==> src/rtl/mul8_share_arb_if.sv <==
// Operand request and product response channels shared between the
// operand sources and the round-robin multiplier scheduler.
interface mul8_share_arb_if #(
    parameter int NREQ = 4,
    parameter int IDW  = 2
);
    logic [NREQ-1:0]   req_valid;
    logic [8*NREQ-1:0] req_a;
    logic [8*NREQ-1:0] req_b;
    logic [NREQ-1:0]   req_ready;
    logic              rsp_valid;
    logic              rsp_ready;
    logic [IDW-1:0]    rsp_id;
    logic [15:0]       rsp_prod;

    modport master (
        output req_valid, req_a, req_b, rsp_ready,
        input  req_ready, rsp_valid, rsp_id, rsp_prod
    );

    modport slave (
        input  req_valid, req_a, req_b, rsp_ready,
        output req_ready, rsp_valid, rsp_id, rsp_prod
    );
endinterface

==> src/rtl/mul8_share_arb.sv <==
// Round-robin scheduler time-sharing one external combinational 8x8
// multiplier among NREQ requesters through a two-stage pipeline.
module mul8_share_arb #(
    parameter int NREQ       = 4,
    parameter int IDW        = 2,
    parameter int ZERO_FORCE = 1,
    parameter int CNTW       = 16
) (
    input  logic                 clk,
    input  logic                 rst_n,
    mul8_share_arb_if.slave      bus,
    output logic [7:0]           mul_a,
    output logic [7:0]           mul_b,
    input  logic [15:0]          mul_o,
    output logic [CNTW-1:0]      op_count
);

    function automatic logic has_zero_operand(input logic [7:0] a, input logic [7:0] b);
        return (a == 8'h00) || (b == 8'h00);
    endfunction

    // Approximate netlists may return nonzero for a zero operand; override it.
    function automatic logic [15:0] select_product(input logic zero_flag, input logic [15:0] raw);
        return ((ZERO_FORCE != 0) && zero_flag) ? 16'h0000 : raw;
    endfunction

    logic                 s1_valid_r;
    logic                 zero_r;
    logic [7:0]           op_a_r;
    logic [7:0]           op_b_r;
    logic [IDW-1:0]       s1_id_r;
    logic [IDW-1:0]       ptr_r;
    logic                 rsp_valid_r;
    logic [IDW-1:0]       rsp_id_r;
    logic [15:0]          rsp_prod_r;
    logic [CNTW-1:0]      op_count_r;

    logic                 s2_free_s;
    logic                 s1_free_s;
    logic                 hi_found_s;
    logic                 lo_found_s;
    logic [IDW-1:0]       hi_id_s;
    logic [IDW-1:0]       lo_id_s;
    logic [IDW-1:0]       grant_id_s;
    logic [NREQ-1:0]      grant_vec_s;
    logic                 accept_s;
    logic [IDW-1:0]       ptr_next_s;
    logic [7:0]           acc_a_s;
    logic [7:0]           acc_b_s;

    assign s2_free_s = !rsp_valid_r || bus.rsp_ready;
    assign s1_free_s = !s1_valid_r || s2_free_s;

    // Round-robin search: lowest valid index at or above the pointer wins,
    // otherwise the search wraps to the lowest valid index overall.
    always_comb begin
        hi_found_s = 1'b0;
        lo_found_s = 1'b0;
        hi_id_s    = {IDW{1'b0}};
        lo_id_s    = {IDW{1'b0}};
        for (int i = NREQ - 1; i >= 0; i--) begin
            hi_id_s    = (bus.req_valid[i] && (IDW'(i) >= ptr_r)) ? IDW'(i) : hi_id_s;
            hi_found_s = hi_found_s || (bus.req_valid[i] && (IDW'(i) >= ptr_r));
            lo_id_s    = bus.req_valid[i] ? IDW'(i) : lo_id_s;
            lo_found_s = lo_found_s || bus.req_valid[i];
        end
    end

    assign grant_id_s  = hi_found_s ? hi_id_s : lo_id_s;
    assign grant_vec_s = (rst_n && s1_free_s && lo_found_s)
                         ? ({{(NREQ-1){1'b0}}, 1'b1} << grant_id_s)
                         : {NREQ{1'b0}};
    assign accept_s    = |(bus.req_valid & grant_vec_s);
    assign ptr_next_s  = (grant_id_s == IDW'(NREQ - 1)) ? {IDW{1'b0}} : (grant_id_s + IDW'(1));

    // Operand mux for the granted requester.
    always_comb begin
        acc_a_s = 8'h00;
        acc_b_s = 8'h00;
        for (int i = 0; i < NREQ; i++) begin
            acc_a_s = (grant_id_s == IDW'(i)) ? bus.req_a[8*i +: 8] : acc_a_s;
            acc_b_s = (grant_id_s == IDW'(i)) ? bus.req_b[8*i +: 8] : acc_b_s;
        end
    end

    // Stage 1: operand registers feeding the multiplier, plus pointer and counter.
    always_ff @(posedge clk or negedge rst_n) begin
        if (!rst_n) begin
            s1_valid_r <= 1'b0;
            zero_r     <= 1'b0;
            op_a_r     <= 8'h00;
            op_b_r     <= 8'h00;
            s1_id_r    <= {IDW{1'b0}};
            ptr_r      <= {IDW{1'b0}};
            op_count_r <= {CNTW{1'b0}};
        end else if (accept_s) begin
            s1_valid_r <= 1'b1;
            zero_r     <= has_zero_operand(acc_a_s, acc_b_s);
            op_a_r     <= acc_a_s;
            op_b_r     <= acc_b_s;
            s1_id_r    <= grant_id_s;
            ptr_r      <= ptr_next_s;
            op_count_r <= op_count_r + {{(CNTW-1){1'b0}}, 1'b1};
        end else if (s1_valid_r && s2_free_s) begin
            s1_valid_r <= 1'b0;
        end
    end

    // Stage 2: response register, held while the consumer stalls.
    always_ff @(posedge clk or negedge rst_n) begin
        if (!rst_n) begin
            rsp_valid_r <= 1'b0;
            rsp_id_r    <= {IDW{1'b0}};
            rsp_prod_r  <= 16'h0000;
        end else if (s1_valid_r && s2_free_s) begin
            rsp_valid_r <= 1'b1;
            rsp_id_r    <= s1_id_r;
            rsp_prod_r  <= select_product(zero_r, mul_o);
        end else if (s2_free_s) begin
            rsp_valid_r <= 1'b0;
        end
    end

    assign mul_a         = op_a_r;
    assign mul_b         = op_b_r;
    assign op_count      = op_count_r;
    assign bus.req_ready = grant_vec_s;
    assign bus.rsp_valid = rsp_valid_r;
    assign bus.rsp_id    = rsp_id_r;
    assign bus.rsp_prod  = rsp_prod_r;

endmodule

==> src/flat_wrapper.sv <==
// flat-port wrapper written by rule: the top's interface ports become plain ports
module mul8_share_arb_flat 
#(
    parameter int NREQ       = 4,
    parameter int IDW        = 2,
    parameter int ZERO_FORCE = 1,
    parameter int CNTW       = 16
)
  (clk, rst_n, mul_a, mul_b, mul_o, op_count, bus_req_valid, bus_req_a, bus_req_b, bus_rsp_ready, bus_req_ready, bus_rsp_valid, bus_rsp_id, bus_rsp_prod);
  mul8_share_arb_if #(.NREQ(NREQ), .IDW(IDW)) bus_i ();
  input  logic clk;
  input  logic rst_n;
  output logic [7:0] mul_a;
  output logic [7:0] mul_b;
  input  logic [15:0] mul_o;
  output logic [CNTW-1:0] op_count;
  input wire logic [$bits(bus_i.req_valid)-1:0] bus_req_valid;
  input wire logic [$bits(bus_i.req_a)-1:0] bus_req_a;
  input wire logic [$bits(bus_i.req_b)-1:0] bus_req_b;
  input wire logic [$bits(bus_i.rsp_ready)-1:0] bus_rsp_ready;
  output wire logic [$bits(bus_i.req_ready)-1:0] bus_req_ready;
  output wire logic [$bits(bus_i.rsp_valid)-1:0] bus_rsp_valid;
  output wire logic [$bits(bus_i.rsp_id)-1:0] bus_rsp_id;
  output wire logic [$bits(bus_i.rsp_prod)-1:0] bus_rsp_prod;
  assign bus_i.req_valid = bus_req_valid;
  assign bus_i.req_a = bus_req_a;
  assign bus_i.req_b = bus_req_b;
  assign bus_i.rsp_ready = bus_rsp_ready;
  assign bus_req_ready = bus_i.req_ready;
  assign bus_rsp_valid = bus_i.rsp_valid;
  assign bus_rsp_id = bus_i.rsp_id;
  assign bus_rsp_prod = bus_i.rsp_prod;
  mul8_share_arb #(.NREQ(NREQ), .IDW(IDW), .ZERO_FORCE(ZERO_FORCE), .CNTW(CNTW)) u_core (.clk(clk), .rst_n(rst_n), .bus(bus_i), .mul_a(mul_a), .mul_b(mul_b), .mul_o(mul_o), .op_count(op_count));
endmodule
==> config.mk <==
export PLATFORM = asap7
export DESIGN_NAME = mul8_share_arb_flat
export DESIGN_NICKNAME = d
export VERILOG_FILES = /design/src/rtl/mul8_share_arb_if.sv /design/src/rtl/mul8_share_arb.sv /design/src/flat_wrapper.sv
export SDC_FILE = /design/constraint.sdc
export NUM_CORES = 1
export LEC_CHECK = 0
export BUFFER_PORTS_ARGS = -buffer_cell BUFx4_ASAP7_75t_R
export CAP_MARGIN = 20
export CORE_MARGIN = 1
export CORE_UTILIZATION = 50
export CORNER = TC
export CTS_BUF_LIST = BUFx4_ASAP7_75t_R BUFx8_ASAP7_75t_R
export DETAILED_ROUTE_END_ITERATION = 6
export HOLD_SLACK_MARGIN = 12.0
export PLACE_DENSITY = 0.8
export SLEW_MARGIN = 10
export SYNTH_ARGS = -nofsm -noshare
export SYNTH_HDL_FRONTEND = slang
export SYNTH_SLANG_ARGS = --single-unit
==> constraint.sdc <==
# times in ps, capacitances in fF
create_clock -name clk -period 390 [get_ports clk]
set_input_delay 39 -clock clk [delete_from_list [all_inputs] [get_ports clk]]
set_output_delay 39 -clock clk [all_outputs]
set_load 0.5 [all_outputs]
Word-level counts from Yosys, hierarchy flattened
Index checks and enable logic that the tools add are counted.
{"block": "word_totals", "reg_bits": 57, "inputBits": 87, "out_inout_bits": 55, "elab_cells": 66}
{"block": "op_classes", "add_sub_neg": 2, "magnitude_cmp": 3, "eq_ne": 3, "shifts": 1, "mux": 23, "bitwise": 1, "n_reduce_logical": 23}
{"op": "2-to-1 mux 8 bit", "n": 8}
{"op": "2-to-1 mux 2 bit", "n": 9}
{"op": "adder 16 x 1 -> 16 bit (second input constant)", "n": 1}
{"op": "zero test 8 bit", "n": 2}
{"op": "2-to-1 mux 16 bit", "n": 1}
{"op": "logical OR 1 bit", "n": 9}
{"op": "logical AND 1 bit", "n": 6}
{"op": "bitwise AND 4 bit", "n": 1}
{"op": "equality test 2 bit (second input constant)", "n": 2}
{"op": ">= comparator 1 x 2 -> 1 bit (first input constant)", "n": 2}
{"op": "2-to-1 mux 1 bit", "n": 4}
{"op": "2-to-1 mux 4 bit", "n": 1}
{"op": "nonzero test 2 bit", "n": 2}
{"op": "OR reduction 4 bit", "n": 1}
{"op": "<< shifter 1 x 2 -> 4 bit (first input constant)", "n": 1}
{"op": "adder 2 x 1 -> 2 bit (second input constant)", "n": 1}
{"op": "equality test 2 x 1 -> 1 bit (second input constant)", "n": 1}
{"op": ">= comparator 2 bit (first input constant)", "n": 1}
{"op": "zero test 1 bit", "n": 2}
{"op": "zero test 2 bit", "n": 1}

Logic depth before layout (Yosys ltp)
Gate-level depths: netlist of the first run.
{"block": "depth", "ltp_word": 13, "ltp_mapped": 10, "mapped_depth_nobuf": 7}

Least setup slack after synthesis of the first run
No wires, ideal clock.
{"block": "synth_path", "path_type": "register -> register", "from": "register u_core.ptr_r[0]", "to": "register u_core.zero_r", "setup_ps": 19.0, "arrival_ps": 320.3, "t_required_ps": 371.0, "slack_ps": 50.7, "path_stages_with_launch": 9, "path_buffers": 1, "synth_period_minus_slack_ps": 339.3, "path_cell_list": "DFFASRHQNx1 -> AO21x1 -> NAND2x1 -> OAI21x1 -> BUFx6f -> AO211x2 -> AOI22x1 -> AND5x1 -> OA31x2"}
{"block": "synth_between", "elab_chain_len": 13, "word_cells_on_any_way": 32, "cone_classes": "order compare: 3; eq/ne: 3; shift: 1; mux: 13; bitwise: 1; reduce/logical: 11"}
{"element": "start: declaration", "line": "mul8_share_arb.sv:32", "text": "logic [IDW-1:0] ptr_r;"}
{"element": "start signal: assignment", "line": "mul8_share_arb.sv:94", "text": "ptr_r <= {IDW{1'b0}};"}
{"element": "start signal: assignment", "line": "mul8_share_arb.sv:102", "text": "ptr_r <= ptr_next_s;"}
{"element": ">= comparator 2 bit", "line": "mul8_share_arb.sv:62, mul8_share_arb.sv:63"}
{"element": "logical AND 1 bit", "line": "mul8_share_arb.sv:62, mul8_share_arb.sv:63"}
{"element": "2-to-1 mux 2 bit / logical OR 1 bit (equally long branches) (3 in a row)", "line": "mul8_share_arb.sv:62, mul8_share_arb.sv:63"}
{"element": "2-to-1 mux 2 bit *", "line": "mul8_share_arb.sv:69", "text": "assign grant_id_s = hi_found_s ? hi_id_s : lo_id_s;"}
{"element": "zero test 2 bit", "line": "mul8_share_arb.sv:81, mul8_share_arb.sv:82"}
{"element": "2-to-1 mux 8 bit, on equally long branches (4 in a row)", "line": "mul8_share_arb.sv:81, mul8_share_arb.sv:82"}
{"element": "zero test 8 bit", "line": "mul8_share_arb.sv:19", "text": "return (a == 8'h00) || (b == 8'h00);"}
{"element": "logical OR 1 bit", "line": "mul8_share_arb.sv:19"}
{"element": "end signal: assignment", "line": "mul8_share_arb.sv:98", "text": "zero_r <= has_zero_operand(acc_a_s, acc_b_s);"}
{"element": "end: declaration", "line": "mul8_share_arb.sv:28", "text": "logic zero_r;"}
Mark *: on every way between the ends. The rest lies on a longest branch, timed or not.
A chain may end at the register's enable or synchronous reset.

Worst setup path in the final report of the first run
{"block": "layout_path", "from": "register u_core.ptr_r[0]", "to": "output port bus_req_ready[3]"}
{"block": "layout_between", "elab_chain_len": 8, "word_cells_on_any_way": 15, "cone_classes": "order compare: 3; shift: 1; mux: 5; reduce/logical: 6"}
{"element": ">= comparator 2 bit", "line": "mul8_share_arb.sv:62, mul8_share_arb.sv:63"}
{"element": "logical AND 1 bit", "line": "mul8_share_arb.sv:62, mul8_share_arb.sv:63"}
{"element": "2-to-1 mux 2 bit / logical OR 1 bit (equally long branches) (3 in a row)", "line": "mul8_share_arb.sv:62, mul8_share_arb.sv:63"}
{"element": "2-to-1 mux 2 bit *", "line": "mul8_share_arb.sv:69"}
{"element": "<< shifter 1 x 2 -> 4 bit *", "line": "mul8_share_arb.sv:71", "text": "? ({{(NREQ-1){1'b0}}, 1'b1} << grant_id_s)"}
{"element": "2-to-1 mux 4 bit *", "line": "mul8_share_arb.sv:71"}
{"element": "end: declaration", "line": "flat_wrapper.sv:21", "text": "output wire logic [$bits(bus_i.req_ready)-1:0] bus_req_ready;"}
Marks and branches as above.

==> results of run 1 <==
==> Yosys cell counts, drive strengths merged (7+ instances only) <==
master,n
DFFASRHQN,57
INV,54
AO21,37
OA211,34
AND3,33
BUF,26
AO211,24
XNOR2,14
AOI21,8
NAND2,8
AND2,7
==> logic make-up after synthesis <==
group	after synthesis	share of synthesized area, %
AND/OR/NAND/NOR	73	12.8
flip-flops	57	41.2
AO/OA/AOI/OAI	126	32.3
XOR/XNOR	14	4.28
buffers and inverters	80	9.34
other	1	0.0834
==> per-layer routing <==
metal / global-route usage [%] / vias to the layer above / wire length [µm]
M7: 0 / - / 0
M2: 23.0 / 2089 / 441
M4: 3.39 / 70 / 127
M1: - / 1561 / -
M3: 18.2 / 300 / 534
M5: 3.98 / 0 / 55
M6: 0 / 0 / 0
==> registers in the layout, indices dropped and copies added (netlist names) <==
name and count:
u_core.bus.rsp_valid 1, u_core.s1_id_r 2, u_core.bus.rsp_id 2, u_core.bus.rsp_prod 16, u_core.mul_b 8, u_core.op_count 16
u_core.ptr_r 2, u_core.s1_valid_r 1, u_core.mul_a 8, u_core.zero_r 1
==> metrics by stage <==
stage / area [µm²] / hold slack (ps) / util [%] / power (µW) / instances
after CTS: 71.5 / 15.7 / 70.1 / 844 / 625
after detailed placement: 69.9 / 60.5 / 68.5 / 727 / 607
after global routing: 71.5 / 12.9 / 70.1 / 875 / 625
after global placement: 69.9 / 59.8 / 68.5 / 719 / 607
after floorplan: 54.9 / 17.8 / - / 592 / 407
final: 71.5 / 17.0 / 70.1 / 840 / 625
==> worst min-delay path by stage <==
stage / from / to / slack, ps / cells past startpoint
global route: mul_o[0] / u_core.bus.rsp_prod[0] / 13 / 3
finish: mul_o[15] / u_core.bus.rsp_prod[15] / 17 / 3
floorplan: rst_n / u_core.bus.rsp_id[0] / 18 / 0
global placement: bus_rsp_ready / u_core.bus.rsp_valid / 60 / 2
detailed placement: bus_rsp_ready / u_core.bus.rsp_valid / 61 / 2
CTS: mul_o[15] / u_core.bus.rsp_prod[15] / 16 / 3
==> cell usage in the layout, fill, tap and decap left out, types with 7 or more instances in the layout <==
master and instances:
BUFx4 150, DFFASRHQNx1 57, TIEHIx1 57, INVx1 53
AO21x1 37, OA211x2 34, AND3x1 33, AO211x2 24
XNOR2x2 14, BUFx3 11, NAND2x1 8, AOI21x1 8
AND2x2 7
==> area by class of cell <==
cell class / instances / area share [%]
Timing Repair Buffer: 154 / 21.7
Inverter: 54 / 3.32
Tap cell: 74 / 3.02
Clock buffer: 10 / 1.53
Tie cell: 57 / 3.49
Clock inverter: 6 / 0.550
Multi-Input combinational cell: 213 / 36.2
Sequential cell: 57 / 30.2
==> timing repair <==
| item | 4_1_cts | 5_1_grt |
|---|---|---|
| setup buffers | 0 | 0 |
| hold endpoints to repair | 1 | 0 |
| setup endpoints to repair | 0 | 0 |
| hold buffers | 2 | 0 |
==> worst max-delay path: stages, from the launching register on <==
cell and delay [ps]:
DFFASRHQNx1 82, NAND2x1 23, OA211x2 43, OA21x2 57
AND3x1 37, BUFx4 25
==> power by group through the flow <==
| stage | Combinational, µW | Sequential (µW) | Clock [µW] |
|---|---|---|---|
| 2_1_floorplan | 323 | 269 | 0 |
| 3_3_place_gp | 444 | 275 | 0 |
| 3_5_place_dp | 451 | 276 | 0 |
| 4_1_cts | 453 | 272 | 120 |
| 5_1_grt | 473 | 276 | 126 |
| 6_report | 449 | 272 | 118 |
==> metrics.md, run 1 <==
| Metric | Value |
|---|---|
| Outcome | finished clean |
| CTS Root Cell | BUFx4 |
| DRT Pass-1 Iters | 4 |
| Post-synthesis to final-layout area growth | 36.4% |
| P_sw | 295 µW |
| Area leader, netlist | DFFASRHQNx1 |
| Sw frac | 35.1% |
| Clk sinks | 57 |
| Sequential area share after synthesis | 41.2% |
| Routability Congestion | 0.543 |
| Top FF cell, synth | DFFASRHQNx1 |
| Setup crit end | bus_req_ready[3] |
| Clk buf depth | 2 |
| Critical path type | reg2out |
| DIE WIDTH | 12.2 µm |
| Largest net degree at the start of global routing | 58 |
| Max-cap violation count | 0 |
| Fin crit share | 94.6% |
| Clk network pwr share | 14.1% |
| Hold Vio Cnt, Final | 0 |
| Area of the core | 102 µm² |
| Slew HR | 47.7% |
| HPWL Detailed | 933 µm |
| Layout fillers | 522 |
| Final Setup Violations | 0 |
| Worst Path Arrival | 330 ps |
| Critical R2R Capture | u_core.zero_r |
| Ys Warns | 1 |
| CTS tree | done |
| Max IR drop VDD | 3.87 mV |
| Routed length per placed instance | 1.85 µm |
| CP max FO | 16 |
| I/O Pins | 142 |
| Sequential power share | 32.4% |
| DRC violation count after routing | 0 |
| Crit path required time | 351 ps |
| Post-CTS Resized | 0 |
| H-tree Lvls | 3 |
| Worst Tran Pin Value | 167 ps |
| Via Count | 4020 |
| Number of CTS-inserted buffers | 9 |
| First-pass GRT wire length | 1910 µm |
| Final Critical Period | 369 ps |
| Post-synthesis cell type count | 30 |
| GRT Resource Usage Total | 9.82% |
| Final Worst Setup Slack | 21.2 ps |
| GR Overflow Total | 0 |
| Starting Density | 51.4% |
| Ranking of synthesized cells by area | DFFASRHQNx1 41%, AO211x2 11%, OA211x2 7.6% |
| Reg area | 21.6 µm² |
| CP Launch Type | flip-flop |
| Int Pwr | 545 µW |
| Asr flop ratio synth | 100% |
| ANT nets after route | 0 |
| Initial DRC count | 162 |
| Post-placement setup slack | 45.6 ps |
| Vias in the first global route | 3946 |
| Post-Syn Instances | 351 |
| Row count | 37 |
| CP startpoint | u_core.ptr_r[0] |
| Aggregate routed wire length | 1160 µm |
| Nets | 633 |
| PortBufs | 141 |
| Syn_area_per_cell | 0.149 µm² |
| Worst skew pair latency | 61 ps |
| PwrDens | 11700 mW/mm² |
| Final Max Tran Viols | 0 |
| Combinational power share | 53.5% |
| DIE AREA | 150 µm² |
| Clock Skews | 3.89 ps |
| Seq cells post-synth | 57 |
| Clock Pin Slew Worst Setup and Hold Paths | 20 ps |
| Synth top area share | 41.2% |
| F_max | 2710 MHz |
| Reg2Reg Launch Point | u_core.ptr_r[1] |
| Worst Reg-to-Reg Cells | 7 |
| Multi-input logic area | 25.9 µm² |
| Reg2reg setup slack | 38 ps |
| Lkg Pwr | 0.0518 µW |
| RSZ-0062 raised after global routing | no |
| ANT cells | 0 |
| Crit end category | output port |
| Worst hold path type | in2reg |
| Share of layout cells above drive strength 1 | 47.7% |
| Post-DR vias/cell | 6.43 |
| Synth Cell Area | 52.4 µm² |
| Total Neg Setup Slack | 0 ps |
| Die Ht | 12.2 µm |
(Power assumes the default switching activity.)
==> run 2: changes to the inputs <==
- ABC_AREA: unset -> 1
==> metrics.md, run 2 <==
| Metric | Value |
|---|---|
| Clock Pin Slew Worst Setup and Hold Paths | 19 ps |
| First-pass GRT wire length | 1880 µm |
| PwrDens | 11600 mW/mm² |
| Most frequent cells in the layout | 151 x BUFx4, 101 x INVx1, 57 x DFFASRHQNx1, 57 x TIEHIx1, 50 x NOR2x1 |
| M3 routed WL | 517 µm |
| Commonest cells in the netlist | 102 x INVx1, 57 x DFFASRHQNx1, 50 x NOR2x1 |
| Number of CTS-inserted buffers | 9 |
| Dominant cell by count in the synthesized netlist | INVx1 |
| Post-Syn Instances | 415 |
| Worst hold path type | in2reg |
| Worst-path cell chain | INVx1, NOR2x2, AOI21x1, NOR2x2, BUFx3, NAND2x2, NOR2x1, BUFx4 |
| Fin crit share | 96.7% |
| Seq cells post-synth | 57 |
| Placed cell area | 71.7 µm² |
| Hold Vio Cnt, Final | 0 |
| Synth top area share | 40.7% |
| Aggregate routed wire length | 1150 µm |
| Worst Tran Pin Value | 172 ps |
| Clk buf depth | 2 |
| Final Critical Period | 377 ps |
| Area of the core | 102 µm² |
| Delay-heaviest family, CP | buffers and inverters |
| Clock Skews | 4.37 ps |
| Die Ht | 12.3 µm |
| GR Overflow Total | 0 |
| Final Max Tran Viols | 0 |
| DIE AREA | 151 µm² |
| ANT nets after route | 0 |
| CP max FO | 4 |
| H-tree Lvls | 3 |
| Max-cap violation count | 0 |
| Initial DRC count | 105 |
| Starting Density | 51.8% |
| Lkg Pwr | 0.0553 µW |
| Max stage delay cell, worst path | DFFASRHQNx1 |
| CTS Root Cell | BUFx4 |
| Max IR drop VDD | 4.68 mV |
| Critical path type | reg2out |
| Layout fillers | 576 |
| Ys Warns | 1 |
| Syn_area_per_cell | 0.128 µm² |
| Multi-input logic area | 25.7 µm² |
| Sequential area share after synthesis | 40.7% |
| Post-Layout Inst Area | 74.4 µm² |
| Commonest non-fill, non-tap cell in the layout | BUFx4 |
| DIE WIDTH | 12.3 µm |
| Outcome | finished clean |
| Post-synthesis to final-layout area growth | 40.3% |
| Max incr delay on CP | 79 ps |
| CTS tree | done |
| I/O Pins | 142 |
| CP Launch Type | flip-flop |
| Nets | 714 |
| ANT cells | 0 |
| RSZ-0062 raised after global routing | no |
| Final Worst Setup Slack | 12.7 ps |
| Clk sinks | 57 |
| Final Setup Violations | 0 |
| Slew HR | 46.4% |
| Worst Path Arrival | 338 ps |
| PortBufs | 141 |
| Post-synthesis cell type count | 24 |
| Reg area | 21.6 µm² |
| DRC violation count after routing | 0 |
| F_max | 2650 MHz |
| Post-placement setup slack | -4.68 ps |
| Asr flop ratio synth | 100% |
| Share of layout cells above drive strength 1 | 32.4% |
| Vias in the first global route | 4023 |
| Total power | 863 µW |
| Row count | 37 |
| HPWL Detailed | 948 µm |
| Crit path required time | 351 ps |
| Crit end category | output port |
| WL M4 | 152 µm |
| Synth Cell Area | 53.1 µm² |
| Routability Congestion | 0.538 |
| Routed length per placed instance | 1.62 µm |
| Post-DR vias/cell | 5.87 |
| Area leader, netlist | DFFASRHQNx1 |
| Wl on M2 | 426 µm |
| DRT Pass-1 Iters | 3 |
| Top FF cell, synth | DFFASRHQNx1 |
| Most used cell, CP | NOR2x2 |
| Worst skew pair latency | 61 ps |
| CP bufs+invs | 3 |
| GRT Resource Usage Total | 9.60% |
| Via Count | 4142 |
| Largest net degree at the start of global routing | 58 |
| Ranking of synthesized cells by area | DFFASRHQNx1 41%, INVx1 8.4%, NOR2x1 8.2% |
==> run 2: cell count changes after synthesis, sizes merged, moves of 20 or more <==
cell / before / now
OA211: 34 / 0
NOR2: 6 / 54
OAI22: 0 / 20
INV: 54 / 103
AO211: 24 / 0
NAND2: 8 / 42
==> run 2: metrics by stage <==
| step | cells | TNS, ps | hold slack (ps) | util, % |
|---|---|---|---|---|
| global route | 706 | 0 | 14.2 | 72.6 |
| detailed placement | 680 | -4.68 | 60.6 | 69.9 |
| floorplan | 471 | 0 | 17.8 | - |
| finish | 706 | 0 | 18.5 | 72.6 |
| global placement | 680 | 0 | 60.3 | 69.9 |
| CTS | 706 | 0 | 17.0 | 72.6 |
==> run 2: logic make-up (layout without fill, tap and decap cells) <==
kind of cell | Yosys count | in the layout | synth area share, %
AO/OA/AOI/OAI | 78 | 78 | 16.1
XOR/XNOR | 14 | 14 | 4.23
buffers and inverters | 117 | 278 | 10.8
flip-flops | 57 | 57 | 40.7
other | 1 | 57 | 0.0824
AND/OR/NAND/NOR | 148 | 148 | 28.1
==> run 2: what timing repair did <==
action                                 CTS  global route
endpoints found under the hold margin    1             0
pin swaps                                3             0
hold buffers                             2             0
setup buffers                            8             0
setup endpoints to repair                3             5
resized for setup                        0             1
==> run 2: final cells by class <==
class                           count  area share, %
Sequential cell                    57           29.0
Clock buffer                       14           2.31
Timing Repair Buffer              159           21.6
Inverter                          103           6.11
Tap cell                           74           2.90
Clock inverter                      2          0.157
Tie cell                           57           3.35
Multi-Input combinational cell    240           34.5
==> run 2: power by group <==
group	internal (µW)	switching (µW)	total (µW)
logic	230	238	468
registers	227	27.9	255
clock network	80.9	59.6	141
total	538	325	863
==> run 2: path summary, 6_finish.rpt <==
path                              startpoint                endpoint  slack, ps  depth (start not counted)
min in group asynchronous              rst_n  u_core.bus.rsp_prod[3]         25                          2
hold / removal                      mul_o[7]  u_core.bus.rsp_prod[7]         18                          3
max in group asynchronous              rst_n    u_core.bus.rsp_id[0]        320                          2
hold reg to reg            u_core.s1_valid_r    u_core.bus.rsp_valid         62                          1
setup / recovery             u_core.ptr_r[0]        bus_req_ready[2]         13                          8
setup reg to reg             u_core.ptr_r[0]           u_core.zero_r         15                         13
==> run 2: routing by layer <==
metal / global-route usage [%] / up-vias / part of all wire [%]
M1: - / 1645 / -
M2: 21.6 / 2168 / 37
M3: 17.7 / 268 / 45
M4: 4.76 / 61 / 13
M5: 3.44 / 0 / 4.3
M6: 0 / 0 / 0
M7: 0 / - / 0
==> run 2: worst min-delay path: cells and delay by family <==
family | cells | cell delay [ps]
buffers and inverters | 1 | 22
AO/OA/AOI/OAI | 1 | 17
AND/OR/NAND/NOR | 1 | 16
==> run 3: changes to the inputs <==
- clock period: 390 -> 395 ps (I/O delays scaled with it)
==> metrics.md, run 3 (same netlist as run 2, synthesis figures left out) <==
| Metric | Value |
|---|---|
| Outcome | finished clean |
| Max IR drop VDD | 4.52 mV |
| Most used cell, CP | NOR2x2 |
| Area of the core | 102 µm² |
| Delay-heaviest family, CP | simple AND/OR/NAND/NOR gates |
| Final Setup Violations | 0 |
| RSZ-0062 raised after global routing | no |
| Clk sinks | 57 |
| Worst hold path type | in2reg |
| HPWL Detailed | 937 µm |
| CTS tree | done |
| I/O Pins | 142 |
| Worst Path Arrival | 332 ps |
| Total Neg Setup Slack | 0 ps |
| Starting Density | 51.8% |
| Initial DRC count | 104 |
| Row count | 37 |
| CTS Root Cell | BUFx4 |
| Routability Congestion | 0.541 |
| GR Overflow Total | 0 |
| Aggregate routed wire length | 1120 µm |
| Max stage delay cell, worst path | DFFASRHQNx1 |
| CP Launch Type | flip-flop |
| Crit end category | output port |
| DRC violation count after routing | 0 |
| Lkg Pwr | 0.0551 µW |
| WHS | 19.1 ps |
| Number of CTS-inserted buffers | 9 |
| Routed length per placed instance | 1.60 µm |
| CP max FO | 10 |
| Largest net degree at the start of global routing | 58 |
| Die Ht | 12.3 µm |
| ANT nets after route | 0 |
| Post-DR vias/cell | 5.83 |
| DIE AREA | 151 µm² |
| Slew HR | 43.0% |
| ANT cells | 0 |
| Final Critical Period | 372 ps |
| F_max | 2690 MHz |
| Fin crit share | 94.1% |
| Post-Layout Inst Area | 74.2 µm² |
| Commonest non-fill, non-tap cell in the layout | BUFx4 |
| CP bufs+invs | 2 |
| Worst Tran Pin Value | 182 ps |
| Nets | 715 |
| Via Count | 4102 |
| Vias in the first global route | 3895 |
| First-pass GRT wire length | 1840 µm |
| Post-synthesis to final-layout area growth | 39.9% |
| Crit path required time | 356 ps |
| PwrDens | 11300 mW/mm² |
| Total power | 837 µW |
| PortBufs | 141 |
| Share of layout cells above drive strength 1 | 32.2% |
| Hold Vio Cnt, Final | 0 |
| H-tree Lvls | 3 |
| Worst-path cell chain | INVx1, NOR2x2, AOI21x1, NOR2x2, NAND2x2, NOR2x1, BUFx4 |
| Clock Skews | 3.64 ps |
| Placed cell area | 71.7 µm² |
| GRT Resource Usage Total | 9.45% |
| Clock Pin Slew Worst Setup and Hold Paths | 18 ps |
| DRT Pass-1 Iters | 4 |
| Worst skew pair latency | 60 ps |
| Final Max Tran Viols | 0 |
| Max-cap violation count | 0 |
| DIE WIDTH | 12.3 µm |
| Most frequent cells in the layout | 151 x BUFx4, 101 x INVx1, 57 x DFFASRHQNx1, 57 x TIEHIx1, 50 x NOR2x1 |
| Critical path type | reg2out |
| Clk buf depth | 2 |
| Max incr delay on CP | 78 ps |
==> run 3: cell types whose count changed in the layout (fill, tap and decap cells not counted), sizes merged <==
cell and delta:
INV -2
==> run 3: what timing repair did <==
action                     4_1_cts  5_1_grt
resized for setup                0        1
pin swaps                        2        1
hold buffers                     2        0
hold endpoints to repair         1        0
setup endpoints to repair        4        5
setup buffers                    3        6
==> run 3: worst register-to-register path: cells and delay by family (launching register included) <==
kind / cells / stage delay [ps]
AND/OR/NAND/NOR: 7 / 144
flip-flops: 1 / 78
buffers and inverters: 2 / 66
AO/OA/AOI/OAI: 3 / 64
==> run 3: area by class of cell <==
cell class	instances	area, µm²
well taps	74	2.16
clock buffers	13	1.55
tie cells	57	2.49
repair buffers	160	16.2
inverters	103	4.55
multi-input cells	240	25.7
fillers	571	28.3
flip-flops and latches	57	21.6
==> run 3: worst paths after layout <==
path / startpoint / end / slack, ps / cells past startpoint
hold / removal: mul_o[0] / u_core.bus.rsp_prod[0] / 19 / 3
max in group asynchronous: rst_n / u_core.mul_a[1] / 318 / 2
min in group asynchronous: rst_n / u_core.s1_valid_r / 24 / 2
setup / recovery: u_core.ptr_r[0] / bus_req_ready[2] / 23 / 7
setup reg to reg: u_core.ptr_r[0] / u_core.zero_r / 24 / 12
hold reg to reg: u_core.s1_valid_r / u_core.bus.rsp_valid / 59 / 1
==> run 3: stage by stage <==
step | worst slack, ps | std cells | util, %
after floorplan | 44.7 | 471 | -
after global placement | 9.71 | 680 | 69.9
after detailed placement | 0.0138 | 680 | 69.9
after CTS | 7.52 | 698 | 71.9
after global routing | 4.27 | 704 | 72.4
final | 23.3 | 704 | 72.4
==> run 3: layer usage <==
| metal | up-vias | global-route usage, % | wire length [µm] |
|---|---|---|---|
| M1 | 1644 | - | - |
| M6 | 0 | 0 | 0 |
| M7 | - | 0 | 0 |
| M2 | 2117 | 21.9 | 419 |
| M4 | 57 | 5.53 | 168 |
| M3 | 284 | 16.6 | 489 |
| M5 | 0 | 2.94 | 46 |
==> run 3: report_power, final <==
part,total [µW],internal [µW],switching [µW],leakage (µW)
Combinational,461,227,234,0.0436
Sequential,251,224,26.8,0.00954
Clock,125,70.3,54.4,0.00191
Total,837,522,315,0.0551
